This design was run with a modified .lib file in place of the original IHP SG13G2 PDK's. Gate delays, capacitances and power were changed (see the excerpt below), so these are not the results of the original IHP SG13G2. The PDK's .lef, .gds and wire RC files are unchanged.

==> config.mk <==
export PLATFORM = ihp-sg13g2
export DESIGN_NAME = signal_debounce_filter
export DESIGN_NICKNAME = d
export VERILOG_FILES = /design/src/rtl/signal_filter_pkg.sv /design/src/rtl/filter_sync.sv /design/src/rtl/signal_debounce_filter.sv
export SDC_FILE = /design/constraint.sdc
export NUM_CORES = 1
export LEC_CHECK = 0
export ABC_AREA = 1
export BUFFER_PORTS_ARGS = -buffer_cell sg13g2_buf_4
export CORE_AREA = 25 25 88 91
export DETAILED_ROUTE_END_ITERATION = 7
export DIE_AREA = 0 0 113 116
export LIB_FILES = /design/modified/sg13g2_stdcell_typ_1p20V_25C.lib
export PLACE_DENSITY = 0.35
export REMOVE_ABC_BUFFERS = 1
export SETUP_SLACK_MARGIN = 0.4
export SLEW_MARGIN = 20
export SYNTH_ARGS = -nofsm -noshare
export SYNTH_HDL_FRONTEND = slang
export SYNTH_SLANG_ARGS = --single-unit
==> constraint.sdc <==
create_clock -name CLK -period 0.9 [get_ports CLK]
set_clock_uncertainty 0.1 [all_clocks]
set_input_delay 0.18 -clock CLK [delete_from_list [all_inputs] [get_ports CLK]]
set_output_delay 0.18 -clock CLK [all_outputs]
set_load 0.005 [all_outputs]
==> src/rtl/signal_filter_pkg.sv <==
// ============================================================================
// Module      : signal_filter_pkg
// Description : Shared constants and helpers for the button debounce filter.
// Revision    : 1.0 - initial release
// ============================================================================
`default_nettype none

package signal_filter_pkg;

  localparam int DEFAULT_CNT_WIDTH = 5;
  localparam int SYNC_STAGES       = 2;

  // Terminal value of a w-bit stability counter (2^w - 1).
  function automatic int unsigned terminal_count(input int w);
    return (32'd1 << w) - 32'd1;
  endfunction

endpackage

`default_nettype wire

==> src/rtl/filter_sync.sv <==
// ============================================================================
// Module      : filter_sync
// Description : N-stage flop synchroniser, asynchronous active-low reset.
// Revision    : 1.0 - initial release
// ============================================================================
`default_nettype none

module filter_sync #(
  parameter int STAGES = 2
) (
  input  logic i_clk,
  input  logic i_rst_n,
  input  logic i_d,
  output logic o_q
);

  logic [STAGES-1:0] r_sync;

  always_ff @(posedge i_clk or negedge i_rst_n) begin
    if (!i_rst_n) begin
      r_sync <= '0;
    end else begin
      r_sync <= {r_sync[STAGES-2:0], i_d};
    end
  end

  assign o_q = r_sync[STAGES-1];

endmodule

`default_nettype wire

==> src/rtl/signal_debounce_filter.sv <==
// ============================================================================
// Module      : signal_debounce_filter
// Description : Debounce filter; a level is accepted after 2^CNT_WIDTH stable
//               enabled samples. Define FILTER_EDGE_PULSE_EN for a rise pulse.
// Revision    : 1.0 - initial release
// ============================================================================
`default_nettype none

module signal_debounce_filter
  import signal_filter_pkg::*;
#(
  parameter int CNT_WIDTH = DEFAULT_CNT_WIDTH
) (
  input  logic CLK,
  input  logic RESET_N,
  input  logic CLOCK_ENABLE,
  input  logic IN_SIGNAL,
`ifdef FILTER_EDGE_PULSE_EN
  output logic OUT_SIGNAL_PULSE,
`endif
  output logic OUT_SIGNAL_ENABLE
);

  localparam logic [CNT_WIDTH-1:0] C_TERM = CNT_WIDTH'(terminal_count(CNT_WIDTH));

  logic                 w_sync;
  logic                 w_diff;
  logic                 w_term;
  logic                 w_accept;
  logic [CNT_WIDTH-1:0] r_cnt;
  logic                 r_out;

  filter_sync #(
    .STAGES (SYNC_STAGES)
  ) u_sync (
    .i_clk   (CLK),
    .i_rst_n (RESET_N),
    .i_d     (IN_SIGNAL),
    .o_q     (w_sync)
  );

  assign w_diff   = (w_sync != r_out);
  assign w_term   = (r_cnt == C_TERM);
  assign w_accept = w_diff && CLOCK_ENABLE && w_term;

  // Any sample matching the current output restarts the stability run.
  always_ff @(posedge CLK or negedge RESET_N) begin
    if (!RESET_N) begin
      r_cnt <= '0;
      r_out <= 1'b0;
    end else if (!w_diff) begin
      r_cnt <= '0;
    end else if (CLOCK_ENABLE) begin
      if (w_term) begin
        r_out <= w_sync;
        r_cnt <= '0;
      end else begin
        r_cnt <= r_cnt + 1'b1;
      end
    end
  end

  assign OUT_SIGNAL_ENABLE = r_out;

`ifdef FILTER_EDGE_PULSE_EN
  // High for exactly the first cycle in which the accepted level is 1.
  logic r_pulse;

  always_ff @(posedge CLK or negedge RESET_N) begin
    if (!RESET_N) begin
      r_pulse <= 1'b0;
    end else begin
      r_pulse <= w_accept && w_sync;
    end
  end

  assign OUT_SIGNAL_PULSE = r_pulse;
`else
  logic w_unused;
  assign w_unused = w_accept;
`endif

endmodule

`default_nettype wire

==> ihp-sg13g2_excerpts/config.mk <==
# From ihp-sg13g2/config.mk (excerpt)
# A value set with ?= is a default, which the design's own settings replace.
export DONT_USE_CELLS += \
sg13g2_lgcp_1 \
sg13g2_sighold \
sg13g2_slgcp_1 \
sg13g2_dfrbp_2
export IO_PLACER_V ?= Metal2
export IO_PLACER_H ?= Metal3
export CORE_MARGIN ?= 17.5
export PLACE_DENSITY ?= 0.65
export MIN_ROUTING_LAYER    ?= Metal2
export MAX_ROUTING_LAYER    ?= Metal5
==> ihp-sg13g2_excerpts/tech.lef <==
# From ihp-sg13g2/lef/sg13g2_tech.lef (excerpt)
LAYER Metal2
  TYPE ROUTING ;
  DIRECTION VERTICAL ;
  PITCH 0.48 ;
  WIDTH 0.20 ;
END Metal2
LAYER Metal3
  TYPE ROUTING ;
  DIRECTION HORIZONTAL ;
  PITCH 0.42 ;
  WIDTH 0.20 ;
END Metal3
LAYER Metal4
  TYPE ROUTING ;
  DIRECTION VERTICAL ;
  PITCH 0.48 ;
  WIDTH 0.20 ;
END Metal4
LAYER Metal5
  TYPE ROUTING ;
  DIRECTION HORIZONTAL ;
  PITCH 0.42 ;
  WIDTH 0.20 ;
END Metal5
# From ihp-sg13g2/lef/sg13g2_stdcell.lef (excerpt)
SITE CoreSite
  CLASS CORE ;
  SIZE 0.48 BY 3.78 ;
END CoreSite
==> ihp-sg13g2_excerpts/setRC.tcl <==
# From ihp-sg13g2/setRC.tcl (excerpt)
# Resistance in kohm and capacitance in pF, per um of wire. Final timing uses extracted values instead.
set_layer_rc -layer Metal2 -resistance 2.53519E-03 -capacitance 1.69121E-04
set_layer_rc -layer Metal3 -resistance 1.54329E-03 -capacitance 1.82832E-04
set_layer_rc -layer Metal4 -resistance 6.31424E-04 -capacitance 1.66454E-04
set_layer_rc -layer Metal5 -resistance 6.84051E-04 -capacitance 8.57431E-05
set_wire_rc -signal -resistance 2.07259E-03 -capacitance 1.73072E-04
set_wire_rc -clock -resistance 2.48603E-03 -capacitance 1.44812E-04
==> ihp-sg13g2_excerpts/modified/cells.lib <==
/* modified .lib (not the original values) */
/* Excerpt of the modified library that the flow read. It holds, for a selection of cell families,
   the type with the most instances after synthesis of run 1. It also covers part of the worst setup
   path after layout of run 1. Delay tables are given for some arcs of that path, cut to the rows
   and columns near its slews and loads. Further tables are examples, with their first few index
   points only. Everything else is left out. */
/* /design/modified/sg13g2_stdcell_typ_1p20V_25C.lib (modified) */
library (sg13g2_stdcell_typ_1p20V_25C) {
  delay_model : table_lookup;
  capacitive_load_unit (1,pf);
  leakage_power_unit : "1pW";
  time_unit : "1ns";
  voltage_unit : "1V";
  nom_voltage : 1.2;
  power_lut_template (POWER_7x7ds1) {
    variable_1 : input_transition_time;
    variable_2 : total_output_net_capacitance;
  }
  lu_table_template (TIMING_DELAY_7x7ds1) {
    variable_1 : input_net_transition;
    variable_2 : total_output_net_capacitance;
  }
  power_lut_template (passive_POWER_7x1ds1) {
    variable_1 : input_transition_time;
  }
  cell (sg13g2_a21oi_1) {
    area : 9.072;
    cell_leakage_power : 70.9757;
    pin (Y) {
      direction : "output";
      function : "!((A1*A2)+B1)";
      timing () {
        related_pin : "A1";
        timing_sense : negative_unate;
        timing_type : combinational;
        cell_rise (TIMING_DELAY_7x7ds1) {
          index_1 ("0.0186, 0.0966, 0.174");
          index_2 ("0.001, 0.0234");
          values ( \
            "0.0337753, 0.128666", \
            "0.0523064, 0.152037", \
            "0.0624504, 0.171685" \
          );
        }
      }
    }
    pin (A1) {
      direction : "input";
      capacitance : 0.00286322;
      rise_capacitance : 0.00283662;
      fall_capacitance : 0.00288982;
    }
    pin (A2) {
      direction : "input";
      capacitance : 0.00289702;
      rise_capacitance : 0.00294103;
      fall_capacitance : 0.002853;
    }
    pin (B1) {
      direction : "input";
      capacitance : 0.00273438;
      rise_capacitance : 0.00280136;
      fall_capacitance : 0.0026674;
    }
  }
  cell (sg13g2_buf_2) {
    area : 9.072;
    pin (X) {
      direction : "output";
      function : "A";
      timing () {
        related_pin : "A";
        timing_sense : positive_unate;
        timing_type : combinational;
        cell_fall (TIMING_DELAY_7x7ds1) {
          index_1 ("0.0186, 0.0966");
          index_2 ("0.001, 0.0468, 0.078");
          values ( \
            "0.0415124, 0.0833462, 0.10724", \
            "0.0661835, 0.108901, 0.132853" \
          );
        }
      }
    }
    pin (A) {
      direction : "input";
      capacitance : 0.00293357;
      rise_capacitance : 0.00298256;
      fall_capacitance : 0.00288458;
    }
  }
  cell (sg13g2_dfrbpq_1) {
    area : 48.9888;
    cell_leakage_power : 439.044;
    pin (Q) {
      direction : "output";
      function : "IQ";
    }
    pin (CLK) {
      direction : "input";
      capacitance : 0.00310204;
      rise_capacitance : 0.00332567;
      fall_capacitance : 0.00284114;
      internal_power () {
        rise_power (passive_POWER_7x1ds1) {
          index_1 ("0.0186, 0.0966, 0.174");
          values ( \
            "0.0141399, 0.0136454, 0.0136792" \
          );
        }
      }
    }
    pin (D) {
      direction : "input";
      capacitance : 0.00158997;
      rise_capacitance : 0.00157867;
      fall_capacitance : 0.00160129;
    }
    pin (RESET_B) {
      direction : "input";
      capacitance : 0.00569706;
      rise_capacitance : 0.00570818;
      fall_capacitance : 0.00568779;
    }
    ff (IQ,IQN) {
      clear : "RESET_B'";
      clocked_on : "CLK";
      next_state : "D";
    }
  }
  cell (sg13g2_dfrbpq_2) {
    area : 50.8032;
    pin (Q) {
      direction : "output";
      function : "IQ";
      timing () {
        related_pin : "CLK";
        timing_sense : non_unate;
        timing_type : rising_edge;
        cell_rise (TIMING_DELAY_7x7ds1) {
          index_1 ("0.0186, 0.0966");
          index_2 ("0.001, 0.0468");
          values ( \
            "0.139008, 0.198573", \
            "0.170173, 0.229732" \
          );
        }
      }
    }
    pin (CLK) {
      direction : "input";
      capacitance : 0.00311255;
      rise_capacitance : 0.00333656;
      fall_capacitance : 0.0028512;
    }
    pin (D) {
      direction : "input";
      capacitance : 0.00159407;
      rise_capacitance : 0.00158293;
      fall_capacitance : 0.00160523;
    }
    pin (RESET_B) {
      direction : "input";
      capacitance : 0.00574641;
      rise_capacitance : 0.00575801;
      fall_capacitance : 0.00573674;
    }
    ff (IQ,IQN) {
      clear : "RESET_B'";
      clocked_on : "CLK";
      next_state : "D";
    }
  }
  cell (sg13g2_inv_1) {
    area : 5.4432;
    cell_leakage_power : 50.4026;
    pin (Y) {
      direction : "output";
      function : "!(A)";
      timing () {
        related_pin : "A";
        timing_sense : negative_unate;
        timing_type : combinational;
        cell_rise (TIMING_DELAY_7x7ds1) {
          index_1 ("0.0186, 0.0966");
          index_2 ("0.001, 0.0234");
          values ( \
            "0.0217986, 0.0899907", \
            "0.0422234, 0.135022" \
          );
        }
      }
    }
    pin (A) {
      direction : "input";
      capacitance : 0.00306817;
      rise_capacitance : 0.00312354;
      fall_capacitance : 0.00301281;
    }
  }
  cell (sg13g2_nand2_1) {
    area : 7.2576;
    cell_leakage_power : 45.4975;
    pin (Y) {
      direction : "output";
      function : "!(A*B)";
      internal_power () {
        related_pin : "B";
        rise_power (POWER_7x7ds1) {
          index_1 ("0.0186, 0.0966, 0.174");
          index_2 ("0.001, 0.0234, 0.039");
          values ( \
            "0.00214833, 0.00231082, 0.00228364", \
            "0.00198032, 0.00216089, 0.00216662", \
            "0.00210844, 0.00209298, 0.00213385" \
          );
        }
      }
    }
    pin (A) {
      direction : "input";
      capacitance : 0.00378057;
      rise_capacitance : 0.00383521;
      fall_capacitance : 0.00372593;
    }
    pin (B) {
      direction : "input";
      capacitance : 0.00390134;
      rise_capacitance : 0.0040558;
      fall_capacitance : 0.00374686;
    }
  }
  cell (sg13g2_nand3_1) {
    area : 9.072;
    pin (Y) {
      direction : "output";
      function : "!(A*B*C)";
      timing () {
        related_pin : "A";
        timing_sense : negative_unate;
        timing_type : combinational;
        cell_fall (TIMING_DELAY_7x7ds1) {
          index_1 ("0.0186, 0.0966");
          index_2 ("0.001, 0.0234");
          values ( \
            "0.0364616, 0.149602", \
            "0.0576191, 0.180177" \
          );
        }
      }
    }
    pin (A) {
      direction : "input";
      capacitance : 0.0037725;
      rise_capacitance : 0.00381962;
      fall_capacitance : 0.00372538;
    }
    pin (B) {
      direction : "input";
      capacitance : 0.00394243;
      rise_capacitance : 0.00408053;
      fall_capacitance : 0.00380433;
    }
    pin (C) {
      direction : "input";
      capacitance : 0.00390271;
      rise_capacitance : 0.00406133;
      fall_capacitance : 0.0037441;
    }
  }
  cell (sg13g2_nor3_1) {
    area : 9.072;
    cell_leakage_power : 57.0505;
    pin (Y) {
      direction : "output";
      function : "!(A+B+C)";
      timing () {
        related_pin : "A";
        timing_sense : negative_unate;
        timing_type : combinational;
        cell_fall (TIMING_DELAY_7x7ds1) {
          index_1 ("0.0186, 0.0966");
          index_2 ("0.001, 0.0234");
          values ( \
            "0.0275249, 0.0779127", \
            "0.0584156, 0.124416" \
          );
        }
      }
      internal_power () {
        related_pin : "C";
        rise_power (POWER_7x7ds1) {
          index_1 ("0.0186, 0.0966, 0.174");
          index_2 ("0.001, 0.0234");
          values ( \
            "0.00403943, 0.00448376", \
            "0.00385586, 0.00419203", \
            "0.004016, 0.0041162" \
          );
        }
      }
    }
    pin (A) {
      direction : "input";
      capacitance : 0.00421537;
      rise_capacitance : 0.00415818;
      fall_capacitance : 0.00427255;
    }
    pin (B) {
      direction : "input";
      capacitance : 0.00423116;
      rise_capacitance : 0.00421771;
      fall_capacitance : 0.00424463;
    }
    pin (C) {
      direction : "input";
      capacitance : 0.00405826;
      rise_capacitance : 0.00416665;
      fall_capacitance : 0.00394988;
    }
  }
  cell (sg13g2_o21ai_1) {
    area : 9.072;
    cell_leakage_power : 101.312;
    pin (Y) {
      direction : "output";
      function : "!((A1+A2)*B1)";
      timing () {
        related_pin : "A1";
        timing_sense : negative_unate;
        timing_type : combinational;
        cell_rise (TIMING_DELAY_7x7ds1) {
          index_1 ("0.0186, 0.0966, 0.174");
          index_2 ("0.001, 0.0234, 0.039");
          values ( \
            "0.0574837, 0.192319, 0.284646", \
            "0.0819995, 0.220188, 0.312758", \
            "0.0979402, 0.244038, 0.336947" \
          );
        }
      }
    }
    pin (A1) {
      direction : "input";
      capacitance : 0.00323669;
      rise_capacitance : 0.00332561;
      fall_capacitance : 0.00314776;
    }
    pin (A2) {
      direction : "input";
      capacitance : 0.00320698;
      rise_capacitance : 0.00338644;
      fall_capacitance : 0.00302751;
    }
    pin (B1) {
      direction : "input";
      capacitance : 0.00308124;
      rise_capacitance : 0.00316764;
      fall_capacitance : 0.00299485;
    }
  }
  cell (sg13g2_xnor2_1) {
    area : 14.5152;
    cell_leakage_power : 126.599;
    pin (Y) {
      direction : "output";
      function : "!(A^B)";
      timing () {
        related_pin : "A";
        timing_sense : non_unate;
        timing_type : combinational;
        cell_rise (TIMING_DELAY_7x7ds1) {
          index_1 ("0.0186, 0.0966");
          index_2 ("0.001, 0.0234");
          values ( \
            "0.0435169, 0.149132", \
            "0.0655502, 0.174866" \
          );
        }
      }
    }
    pin (A) {
      direction : "input";
      capacitance : 0.00517205;
      rise_capacitance : 0.00520258;
      fall_capacitance : 0.00514151;
    }
    pin (B) {
      direction : "input";
      capacitance : 0.00468125;
      rise_capacitance : 0.00470084;
      fall_capacitance : 0.00466165;
    }
  }
}
Results with the modified .lib:
## Word-level counts from Yosys, hierarchy flattened

Cells that the tools add are included.

- $add $sub $neg: 1
- Eq/ne operators: 3
- Mux-type cells: 3
- Reduce and logical (&&, ||, !) cells: 1

Operators with widths:

| operator | count |
|---|---|
| 5-bit 2-to-1 mux | 3 |
| 5-bit by 1-bit adder with 5-bit output (second input constant) | 1 |
| 5-bit == test (second input constant) | 1 |
| 3-bit AND reduction | 1 |
| 2-bit != test (second input constant) | 1 |
| 1-bit != test | 1 |

- Output and inout bits: 1
- Register bits after elaboration: 8
- Input bits: 4

## Longest topological paths before layout

Gate-level depths: netlist of run 1.

- Word-level depth: 4
- Mapped depth: 5
- Mapped depth without buffers: 5

## By module

A second synthesis of run 1 with hierarchy kept.

- Cells, all modules: 33
- Area, all modules: 598.8 µm²

Modules (own cells, without submodules):

| module | cells each | times used | seq. area each (µm²) | area each (µm²) |
|---|---|---|---|---|
| signal_debounce_filter | 31 | 1 | 293.9 | 500.8 |
| filter_sync | 2 | 1 | 98.0 | 98.0 |

## Worst setup path after synthesis of run 1

No wires, ideal clock.

- Path kind: in2reg
- From: input port CLOCK_ENABLE
- To: register r_out, in the netlist OUT_SIGNAL_ENABLE
- Cell stages on the path: 5
- Data arrival time: 511 ps
- Path slack: 191 ps
- Library setup time: 98 ps
- Cell sequence: nand3_1 nor2_2 nand2_1 nand2_1 nand2_1

- Word-level cells in the longest chain between the ends: 1

Ends and longest elaborated chain:

| element | line | text |
|---|---|---|
| start: declaration | signal_debounce_filter.sv:16 | `input logic CLOCK_ENABLE,` |
| 3-bit AND reduction (no line) | - |  |
| end signal: assignment | signal_debounce_filter.sv:55 | `r_out <= w_sync;` |
| end: declaration | signal_debounce_filter.sv:31 | `logic r_out;` |

Every way passes these cells.
A chain may end at the register's enable or synchronous reset.

## Final worst setup path of run 1

- From: register r_cnt[1]
- To: register r_cnt[3]

- Word-level cells in the longest chain between the ends: 4
- Elaborated cells between the ends (all ways): 5
- Those cells by class: add/sub (1); eq/ne (1); mux (3)

Ends and longest elaborated chain:

| element | line | text |
|---|---|---|
| start: declaration | signal_debounce_filter.sv:30 | `logic [CNT_WIDTH-1:0] r_cnt;` |
| start signal: assignment | signal_debounce_filter.sv:58 | `r_cnt <= r_cnt + 1'b1;` |
| 5-bit by 1-bit adder with 5-bit output or 5-bit == test (tied branches) | signal_debounce_filter.sv:58, signal_debounce_filter.sv:43 |  |
| 5-bit 2-to-1 mux (*) | signal_debounce_filter.sv:54 | `if (w_term) begin` |
| 5-bit 2-to-1 mux (*) | signal_debounce_filter.sv:53 | `end else if (CLOCK_ENABLE) begin` |
| 5-bit 2-to-1 mux (*) | signal_debounce_filter.sv:51 | `end else if (!w_diff) begin` |

Every way passes the cells marked *; elsewhere a longest branch is shown, timed or not. The select of a mux whose other input is x is not followed.

## Use of the excerpt's cells after synthesis of run 1

Cells by type:

| cell type | count | total area (µm²) |
|---|---|---|
| dfrbpq_1 | 8 | 391.9 |
| nand2_1 | 6 | 43.5 |
| nor3_1 | 4 | 36.3 |
| inv_1 | 3 | 16.3 |
| a21oi_1 | 2 | 18.1 |
| nand3_1 | 2 | 18.1 |
| xnor2_1 | 1 | 14.5 |
| o21ai_1 | 1 | 9.1 |
| types not in the excerpt (3) | 6 | 50.8 |
| all cells | 33 | 598.8 |

## Slew, load and delay along the final worst setup path of run 1

Loads are pin plus wire capacitance. Wire resistance can move a delay away from a plain table lookup.

- Path kind: reg2reg
- Launch clock arrival: 0.1008 ns

Arc by arc:

| cell type | arc | edges | input wire delay (ns) | input slew (ns) | load capacitance (pF) | arc delay (ns) | arrival at the output (ns) |
|---|---|---|---|---|---|---|---|
| dfrbpq_2 | CLK to Q | rise to rise | 0.0000 | 0.0336 | 0.0140 | 0.1619 | 0.2627 |
| nand3_1 | A to Y | rise to fall | 0.0001 | 0.0347 | 0.0034 | 0.0529 | 0.3157 |
| buf_2 | A to X | fall to fall | 0.0000 | 0.0448 | 0.0178 | 0.0650 | 0.3808 |
| nor2_2 | B to Y | fall to rise | 0.0003 | 0.0269 | 0.0174 | 0.0835 | 0.4645 |
| buf_1 | A to X | rise to rise | 0.0000 | 0.0877 | 0.0045 | 0.0609 | 0.5254 |
| buf_1 | A to X | rise to rise | 0.0000 | 0.0206 | 0.0048 | 0.0419 | 0.5674 |
| nor3_1 | A to Y | rise to fall | 0.0000 | 0.0196 | 0.0021 | 0.0303 | 0.5977 |

- Data arrival time: 0.5977 ns
- Data required time: 0.8096 ns
- Path slack: 0.2119 ns

Results with the modified .lib:
==> results of run 1 <==
[what timing repair did]
action,CTS,global route
endpoints found under the hold margin,0,0
resized for setup,8,6
setup buffers,8,4
endpoints found under the setup margin,7,7
hold buffers,0,0
pin swaps,5,6
[layout make-up]
| type | instances | area (um^2) |
|---|---|---|
| clock buffers | 3 | 27.2 |
| fillers | 300 | 3160 |
| inverters | 3 | 18.1 |
| multi-input cells | 22 | 216 |
| flip-flops and latches | 8 | 399 |
| repair buffers | 16 | 185 |
[worst reg2reg max path: cells and delay by family, from the launching register on]
| kind | cells | stage delay (ns) |
|---|---|---|
| buffers and inverters | 3 | 0.17 |
| DFF | 1 | 0.16 |
| and+or+nand+nor | 3 | 0.16 |
[state kept, by name, indices dropped and copies added, names as in the netlist]
register           flops
r_cnt                  5
u_sync.r_sync          2
OUT_SIGNAL_ENABLE      1
[cell families (layout without fill, tap and decap cells)]
group           count (synthesis)  count (layout)  share of synthesized area [%]
compound gates                  3               3                           4.55
xor+xnor                        1               1                           2.42
buf+inv                         3              22                           2.73
flops                           8               8                           65.5
simple gates                   18              18                           24.8
[path summary, 6_finish.rpt]
check / start / end / cells after the start
max in group asynchronous: RESET_N / r_cnt[0]$_DFFE_PN0P_ / 1
min reg2reg: u_sync.r_sync[0]$_DFF_PN0_ / u_sync.r_sync[1]$_DFF_PN0_ / 0
max: r_cnt[1]$_DFFE_PN0P_ / r_cnt[3]$_DFFE_PN0P_ / 6
min in group asynchronous: RESET_N / r_cnt[1]$_DFFE_PN0P_ / 1
min: IN_SIGNAL / u_sync.r_sync[0]$_DFF_PN0_ / 1
max reg2reg: r_cnt[1]$_DFFE_PN0P_ / r_cnt[3]$_DFFE_PN0P_ / 6
[power breakdown]
group	internal, mW	switching (mW)	total [mW]
Clock	0.110	0.0766	0.186
Combinational	0.0292	0.0198	0.0490
Sequential	0.632	0.00427	0.636
[cells in the final DEF, fill, tap and decap left out, types with 3 or more instances in the layout]
cell type | synthesis | layout
buf_2 | 0 | 7
buf_1 | 0 | 6
dfrbpq_2 | 0 | 4
nand2_1 | 6 | 4
buf_4 | 0 | 4
dfrbpq_1 | 8 | 4
nor2_1 | 3 | 3
[stage by stage]
stage	worst slack [ns]	hold WS [ns]	instance area, um^2	total power [mW]
6_report	0.212	0.0423	846	0.872
5_1_grt	0.166	0.0323	846	0.895
4_1_cts	0.211	0.0378	784	0.873
3_5_place_dp	0.0642	0.0560	657	0.668
3_3_place_gp	0.0597	0.0540	657	0.668
2_1_floorplan	0.191	0.0521	599	0.649
[metal layers]
metal / GRT usage [%] / part of all wire [%]
Metal5: 0 / 0
Metal4: 0 / 2.5
Metal3: 2.10 / 44
Metal2: 2.64 / 53
==> results.cfg, run 1 <==
[global_routing]
track_usage_pct = 1.17
grt_pass1_wl_um = 1600
grt_pass1_vias = 289
overflow = 0
grt_max_degree = 9
antenna_found_initial = 0

[cts]
clk_path_buf_depth = 2
numCtsBuffers = 3
cts.reportedPaths.clkPinSlew_ns = 0.03
cts_tree = done
root_buffer = buf_2
clock_latency_ns = 0.10
cts_sinks = 8
htree_levels = 1

[cells_and_area]
drive_gt1_share_pct = 46.2
syn2layout_area_growth_pct = 41.2
nets = 58
post-route-util_pct = 21.1
diodes = 0
stdcell_count = 52

[hold_path]
hold_class = primary input to register

[power_and_ir_drop]
power_density_nw_per_um2 = 1030
irDropWorstVdd_mv = 4.71
p_leak_nw = 118

[yosys]
yosys.area.top_type = dfrbpq_1
synth_top_area_share_pct = 65.5
syn_inst = 33
synth_area_um2 = 599
yosysUniqueCellTypes = 11
synth-main-ff-cell = dfrbpq_1
ys_ff_latch = 8
yosys_warnings = 1
synth.most_common_cell = dfrbpq_1
synthTopCellsByArea = dfrbpq_1 65%, nand2_1 7.3%, nor3_1 6.1%
yosys-top-cells-count = 8 x dfrbpq_1, 6 x nand2_1, 4 x nor3_1
ys_seq_area_share_pct = 65.5
avgSynthCellArea_um2 = 18.1

[floorplanning]
core_area_um2 = 4010
initial_core_util_pct = 14.9
fp.dieW_um = 113
die_y_um = 116
die-area_um2 = 13100
io-pin-count = 5
nWellTaps = 0
fp-row-count = 17

[critical_path]
path_cells = nand3_1 > buf_2 > nor2_2 > buf_1 > buf_1 > nor3_1
slowest_delay_ns = 0.16
crit_top_cell = buf_1
worst_ep_required_time_ns = 0.81
endpoint_kind = register
arrival_ns = 0.60
r2r_slack_ns = 0.21
critPathTopFamily = buffers and inverters
crit_slowest_cell = dfrbpq_2
crit_fanout = 4
start_kind = register
crit_type = register to register
cp_num_buf_inv = 3

[sta]
tightest_slew_ns = 0.103
slew_headroom_pct = 95.9
fin_crit_sh_pct = 76.5
rsz0062_at_grt = true
fin_crit_ns = 0.688
setup_viol = 0
drv_fanout = 0
slew_viol_final = 0
fmax_ghz = 1.45
tns_ns = 0
hold_viol_final = 0

[drt]
drt_pre_antenna_iters = 4
ant_nets = 0
wl_per_cell_um = 19.4
drt_iter0_drc = 9
post-route-drc-count = 0
dr_total_vias = 264
avgViaCountPerCell = 5.08
wl_metal3_um = 445
routed-wl-metal4_um = 25
wirelength_um = 1010
wl_metal2_um = 538

[place]
place_inst = 37
hpwl_um = 637
finalWeightedCongestion = 0.453
port_buffers = 4

[flow_run]
max_cap_viol_count = 0

[run_status]
status = finished, final reports clean
Note: power is estimated with default switching activity, not from simulation.
==> run 2: changes to the inputs <==
Settings changed: ABC_AREA 1 to 0, PLACE_DENSITY 0.35 to 0.34.
Clock period 0.9 ns to 0.8 ns, I/O delays scaled along.
Results with the modified .lib:
==> run 2 against run 1 <==
Net effect: the flow now finishes with violations (negative setup slack); fmax down 17%; area after synthesis fell by 0.91%; routed wire length is 3.0% higher; sequential share of layout area increased by 0.60 points; synthesized cell count shrank 21%; first-iteration DRC count rose by 22%; core utilization shrank 0.45 points; cell count down 9.6%; critical endpoint is now OUT_SIGNAL_ENABLE$_DFFE_PN0P_; largest power group unchanged.
==> results.cfg, run 2 <==
[cts]
cts.reportedPaths.clkPinSlew_ns = 0.03
clock_latency_ns = 0.10
cts_tree = done
htree_levels = 1
cts_sinks = 8
hold_buffers = 0
numCtsBuffers = 3
root_buffer = buf_2
clk_path_buf_depth = 2

[power_and_ir_drop]
power.share.sequential_pct = 71.9
p_clk_share_pct = 21.2
power_density_nw_per_um2 = 1200
pwr-share-comb_pct = 6.9
sw_frac_of_total_pct = 12.1
switchingPower_mw = 0.120
irDropWorstVdd_mv = 4.10
p_leak_nw = 119
totalPowerFinal_mw = 0.996
internal_power_mw = 0.876

[sta]
setup_viol = 2
fin_crit_ns = 0.833
rsz0062_at_grt = true
drv_fanout = 0
tns_ns = -0.0585
fmax_ghz = 1.20
slew_viol_final = 0
slew_headroom_pct = 95.2
fin_crit_sh_pct = 104
tightest_slew_ns = 0.122
hold_viol_final = 0
whs_ns = 0.0202
setup_ws_ns = -0.0334

[place]
port_buffers = 4
finalWeightedCongestion = 0.464

[flow_run]
max_cap_viol_count = 0

[global_routing]
grt_pass1_wl_um = 1700
overflow = 0
grt_max_degree = 9
grt_pass1_vias = 275
antenna_found_initial = 0
track_usage_pct = 1.28

[yosys]
synth_area_um2 = 593
avgSynthCellArea_um2 = 22.8
yosys.area.top_type = dfrbpq_1
synth.most_common_cell = dfrbpq_1
synth_xor_area_share_pct = 12.2
ys_seq_area_share_pct = 66.1
synth-main-ff-cell = dfrbpq_1
synthTopCellsByArea = dfrbpq_1 66%, xnor2_1 7.3%, mux2_1 6.1%
yosys_warnings = 1
yosys-top-cells-count = 8 x dfrbpq_1, 5 x nor2_1, 3 x xnor2_1
syn_inst = 26
synth_top_area_share_pct = 66.1
synth_compound_area_share_pct = 0
yosys.area_share.simple_pct = 15.6
synth_comb_area_leader = simple AND/OR/NAND/NOR gates
yosysUniqueCellTypes = 9
ys_ff_latch = 8
synthMuxAreaShare_pct = 6.12

[critical_path]
worst_ep_required_time_ns = 0.70
crit_type = register to register
rr_worst_depth = 3
timing.rr.start = r_cnt[0]$_DFFE_PN0P_
r2r_slack_ns = -0.03
rr_endpoint = OUT_SIGNAL_ENABLE$_DFFE_PN0P_
start_kind = register
endpoint_kind = register
crit_fanout = 2
arrival_ns = 0.74

[cells_and_area]
layout_common_cells = 11 x buf_1, 6 x dfrbpq_1, 5 x buf_2
nets = 53
diodes = 0
largest_reg_flops = 5
layout_commonest_cell = buf_1
drive_gt1_share_pct = 34.0
post-route-util_pct = 20.6
syn2layout_area_growth_pct = 39.4
largest-register = r_cnt

[run_status]
violations = negative setup slack
status = complete, but fails checks

[drt]
wirelength_um = 1040
drt_pre_antenna_iters = 4
post-route-drc-count = 0
dr_total_vias = 220
ant_nets = 0
avgViaCountPerCell = 4.68
drt_iter0_drc = 11
wl_per_cell_um = 22.1

[floorplanning]
io-pin-count = 5
initial_core_util_pct = 14.8
die_y_um = 116
core_area_um2 = 4010
fp-row-count = 17
die-area_um2 = 13100
nWellTaps = 0
fp.dieW_um = 113

[hold_path]
hold_class = primary input to register
worstHoldPathCells = 1
hold_path.startpoint = IN_SIGNAL
whs_endpoint = u_sync.r_sync[0]$_DFF_PN0_
==> run 2: cell count changes after synthesis, sizes merged <==
| cell | delta |
|---|---|
| nor2 | +1 |
| xor2 | +2 |
| o21ai | -1 |
| mux2 | +2 |
| nor3 | -4 |
| and4 | +1 |
| nand2 | -4 |
| nor2b | -1 |
| a21oi | -2 |
| inv | -3 |
| xnor2 | +2 |
==> run 2: what timing repair did <==
item,CTS,global route
pin swaps,6,1
setup buffers,5,2
hold endpoints to repair,0,0
setup endpoints to repair,7,7
gates resized for setup,9,2
==> run 2: cells by family (layout without fill, tap and decap cells) <==
kind of cell / Yosys count / after routing
buffers and inverters: 0 / 21
xor gates and xnor gates: 5 / 5
muxes: 2 / 2
DFF: 8 / 8
and+or+nand+nor: 11 / 11
==> run 2: cell type report <==
| cell class | count | area [um^2] |
|---|---|---|
| Clock buffer | 3 | 27.2 |
| Timing Repair Buffer | 18 | 189 |
| Sequential cell | 8 | 396 |
| Fill cell | 299 | 3180 |
| Multi-Input combinational cell | 18 | 216 |
==> run 2: how the worst max path moves through the flow <==
stage,startpoint,endpoint,slack (ns)
global placement,CLOCK_ENABLE,OUT_SIGNAL_ENABLE$_DFFE_PN0P_,-0.09
floorplan,r_cnt[0]$_DFFE_PN0P_,OUT_SIGNAL_ENABLE$_DFFE_PN0P_,-0.04
finish,r_cnt[0]$_DFFE_PN0P_,OUT_SIGNAL_ENABLE$_DFFE_PN0P_,-0.03
global route,r_cnt[0]$_DFFE_PN0P_,OUT_SIGNAL_ENABLE$_DFFE_PN0P_,-0.07
detailed placement,CLOCK_ENABLE,r_cnt[4]$_DFFE_PN0P_,-0.10
CTS,r_cnt[2]$_DFFE_PN0P_,OUT_SIGNAL_ENABLE$_DFFE_PN0P_,-0.04
==> run 2: metal layers <==
metal	part of all wire (%)	track usage [%]	wire, um
Metal5	0	0	0
Metal4	0	0	0
Metal3	40	2.10	414
Metal2	60	3.09	625
==> run 2: power groups by stage <==
| stage | Combinational, mW | Sequential (mW) | Clock (mW) |
|---|---|---|---|
| 2_1_floorplan | 0.0145 | 0.723 | 0 |
| 3_3_place_gp | 0.0467 | 0.721 | 0 |
| 3_5_place_dp | 0.0500 | 0.721 | 0 |
| 4_1_cts | 0.0682 | 0.714 | 0.214 |
| 5_1_grt | 0.0743 | 0.716 | 0.233 |
| 6_report | 0.0682 | 0.716 | 0.211 |
==> run 2: per-stage QoR <==
step	instances	worst slack, ns	instance area, um^2
6_report	47	-0.0334	827
3_5_place_dp	37	-0.103	702
2_1_floorplan	26	-0.0380	593
5_1_grt	47	-0.0729	827
4_1_cts	45	-0.0379	802
3_3_place_gp	37	-0.0895	702
==> run 2: worst max-delay path, cell delays in order (launching register included) <==
cell	delay, ns
dfrbpq_1	0.15
and4_1	0.19
nand3_1	0.10
mux2_1	0.20
==> run 3: changes to the inputs <==
==> constraint.sdc (replaced) <==
create_clock -name CLK -period 0.8 [get_ports CLK]
set_clock_uncertainty 0.1 [all_clocks]
set_input_delay 0.04 -clock CLK [delete_from_list [all_inputs] [get_ports CLK]]
set_output_delay 0.04 -clock CLK [all_outputs]
set_load 0.005 [all_outputs]
Results with the modified .lib:
==> run 3 against run 2 <==
Net effect: the flow finishes with violations (negative hold slack, negative setup slack); routed wire length shrank 2.6%; worst hold slack lost 0.13 ns; highest routed layer is now Metal4; clock power grew 6%; critical path depth grew 1; fmax is essentially flat; core utilization shrank 0.95 points; combinational power shrank 7.3%; cell area shrank 4.6%.
==> results.cfg, run 3 (synthesis results as in run 2) <==
[sta]
slew_viol_final = 0
fin_crit_ns = 0.833
fin_crit_sh_pct = 104
rsz0062_at_grt = true
drv_fanout = 0
slew_headroom_pct = 95.1
tightest_slew_ns = 0.124
setup_ws_ns = -0.0333
fmax_ghz = 1.20
whs_ns = -0.105
setup_viol = 2
hold_viol_final = 9

[floorplanning]
initial_core_util_pct = 14.8
io-pin-count = 5
fp-row-count = 17
fp.dieW_um = 113
core_area_um2 = 4010
nWellTaps = 0
die-area_um2 = 13100
die_y_um = 116

[cells_and_area]
layout_common_cells = 8 x buf_2, 7 x buf_1, 7 x dfrbpq_1, 4 x nor2_1, 4 x buf_4
nets = 51
largest-register = r_cnt
stdcell_count = 45
largest_reg_flops = 5
drive_gt1_share_pct = 37.8
syn2layout_area_growth_pct = 33.0
layout_commonest_cell = buf_2
diodes = 0
stdcell_area_um2 = 789

[critical_path]
slowest_delay_ns = 0.22
crit_type = register to register
crit_end = r_cnt[4]$_DFFE_PN0P_
start_kind = register
crit_slowest_cell = and4_2
r2r_slack_ns = -0.03
worst_ep_required_time_ns = 0.71
path_cells = and4_2 > buf_2 > nand2_2 > mux2_1
crit_fanout = 3
endpoint_kind = register
startpoint = r_cnt[2]$_DFFE_PN0P_
rr_worst_depth = 4
arrival_ns = 0.74
timing.rr.start = r_cnt[2]$_DFFE_PN0P_
rr_endpoint = r_cnt[4]$_DFFE_PN0P_

[place]
finalWeightedCongestion = 0.465
port_buffers = 4
place_area_um2 = 695
hpwl_um = 747
place_inst = 36

[cts]
cts_tree = done
root_buffer = buf_2
cts.reportedPaths.clkPinSlew_ns = 0.04
clock_latency_ns = 0.11
htree_levels = 1
cts_sinks = 8
numCtsBuffers = 3
clk_path_buf_depth = 2

[flow_run]
max_cap_viol_count = 0

[global_routing]
grt_pass1_wl_um = 1670
grt_pass1_vias = 273
grt_max_degree = 9
antenna_found_initial = 0
overflow = 0
track_usage_pct = 1.27

[drt]
avgViaCountPerCell = 5.58
ant_nets = 0
drt_iter0_drc = 7
dr_total_vias = 251
drt_pre_antenna_iters = 2
wl_per_cell_um = 22.5
post-route-drc-count = 0
wirelength_um = 1010

[power_and_ir_drop]
irDropWorstVdd_mv = 5.87
power_density_nw_per_um2 = 1270
p_leak_nw = 121

[run_status]
status = complete, but fails checks
violations = negative hold slack, negative setup slack

[hold_path]
hold_class = primary input to register
==> run 3: what timing repair did <==
item | 4_1_cts | 5_1_grt
gates resized for setup | 7 | 3
setup endpoints to repair | 7 | 7
endpoints found under the hold margin | 1 | 9
pin swaps | 9 | 2
setup buffers | 4 | 2
cloned | 0 | 0
==> run 3: power breakdown <==
group	internal (mW)	switching, mW	total [mW]
combinational	0.0377	0.0255	0.0632
sequential	0.710	0.00424	0.714
clock	0.124	0.0994	0.224
total	0.872	0.129	1.00
==> run 3: per-layer routing <==
layer	vias up	global-route usage, %	wire, um
Metal2	117	3.20	552
Metal4	0	0	20
Metal1	130	-	-
Metal3	4	1.99	439
Metal5	-	0	0
==> run 3: critical path: cells and delay by family (launching register included) <==
family,cells,cell delay [ns]
simple gates,2,0.26
flops,1,0.15
mux,1,0.16
buf+inv,1,0.06
==> run 3: layout make-up <==
class | count | area [um^2]
Fill cell | 298 | 3220
Timing Repair Buffer | 16 | 154
Multi-Input combinational cell | 18 | 214
Sequential cell | 8 | 394
Clock buffer | 3 | 27.2
==> run 3: worst min path at each step <==
| stage | from | end | slack [ns] | cells after the start |
|---|---|---|---|---|
| 2_1_floorplan | IN_SIGNAL | u_sync.r_sync[0]$_DFF_PN0_ | -0.03 | 0 |
| 3_3_place_gp | IN_SIGNAL | u_sync.r_sync[0]$_DFF_PN0_ | 0.008 | 1 |
| 3_5_place_dp | IN_SIGNAL | u_sync.r_sync[0]$_DFF_PN0_ | 0.008 | 1 |
| 4_1_cts | IN_SIGNAL | u_sync.r_sync[0]$_DFF_PN0_ | -0.10 | 1 |
| 5_1_grt | IN_SIGNAL | u_sync.r_sync[0]$_DFF_PN0_ | -0.11 | 1 |
| 6_report | IN_SIGNAL | u_sync.r_sync[0]$_DFF_PN0_ | -0.11 | 1 |
==> run 3: metrics by stage <==
step | setup WS, ns | setup TNS [ns] | power, mW | util (%)
after floorplan | -0.0380 | -0.0386 | 0.737 | -
after global placement | -0.0318 | -0.0351 | 0.768 | 17.3
after detailed placement | -0.0427 | -0.0495 | 0.770 | 17.3
after CTS | -0.0410 | -0.0592 | 0.996 | 19.1
after global routing | -0.0777 | -0.154 | 1.03 | 19.7
final | -0.0333 | -0.0613 | 1.00 | 19.7
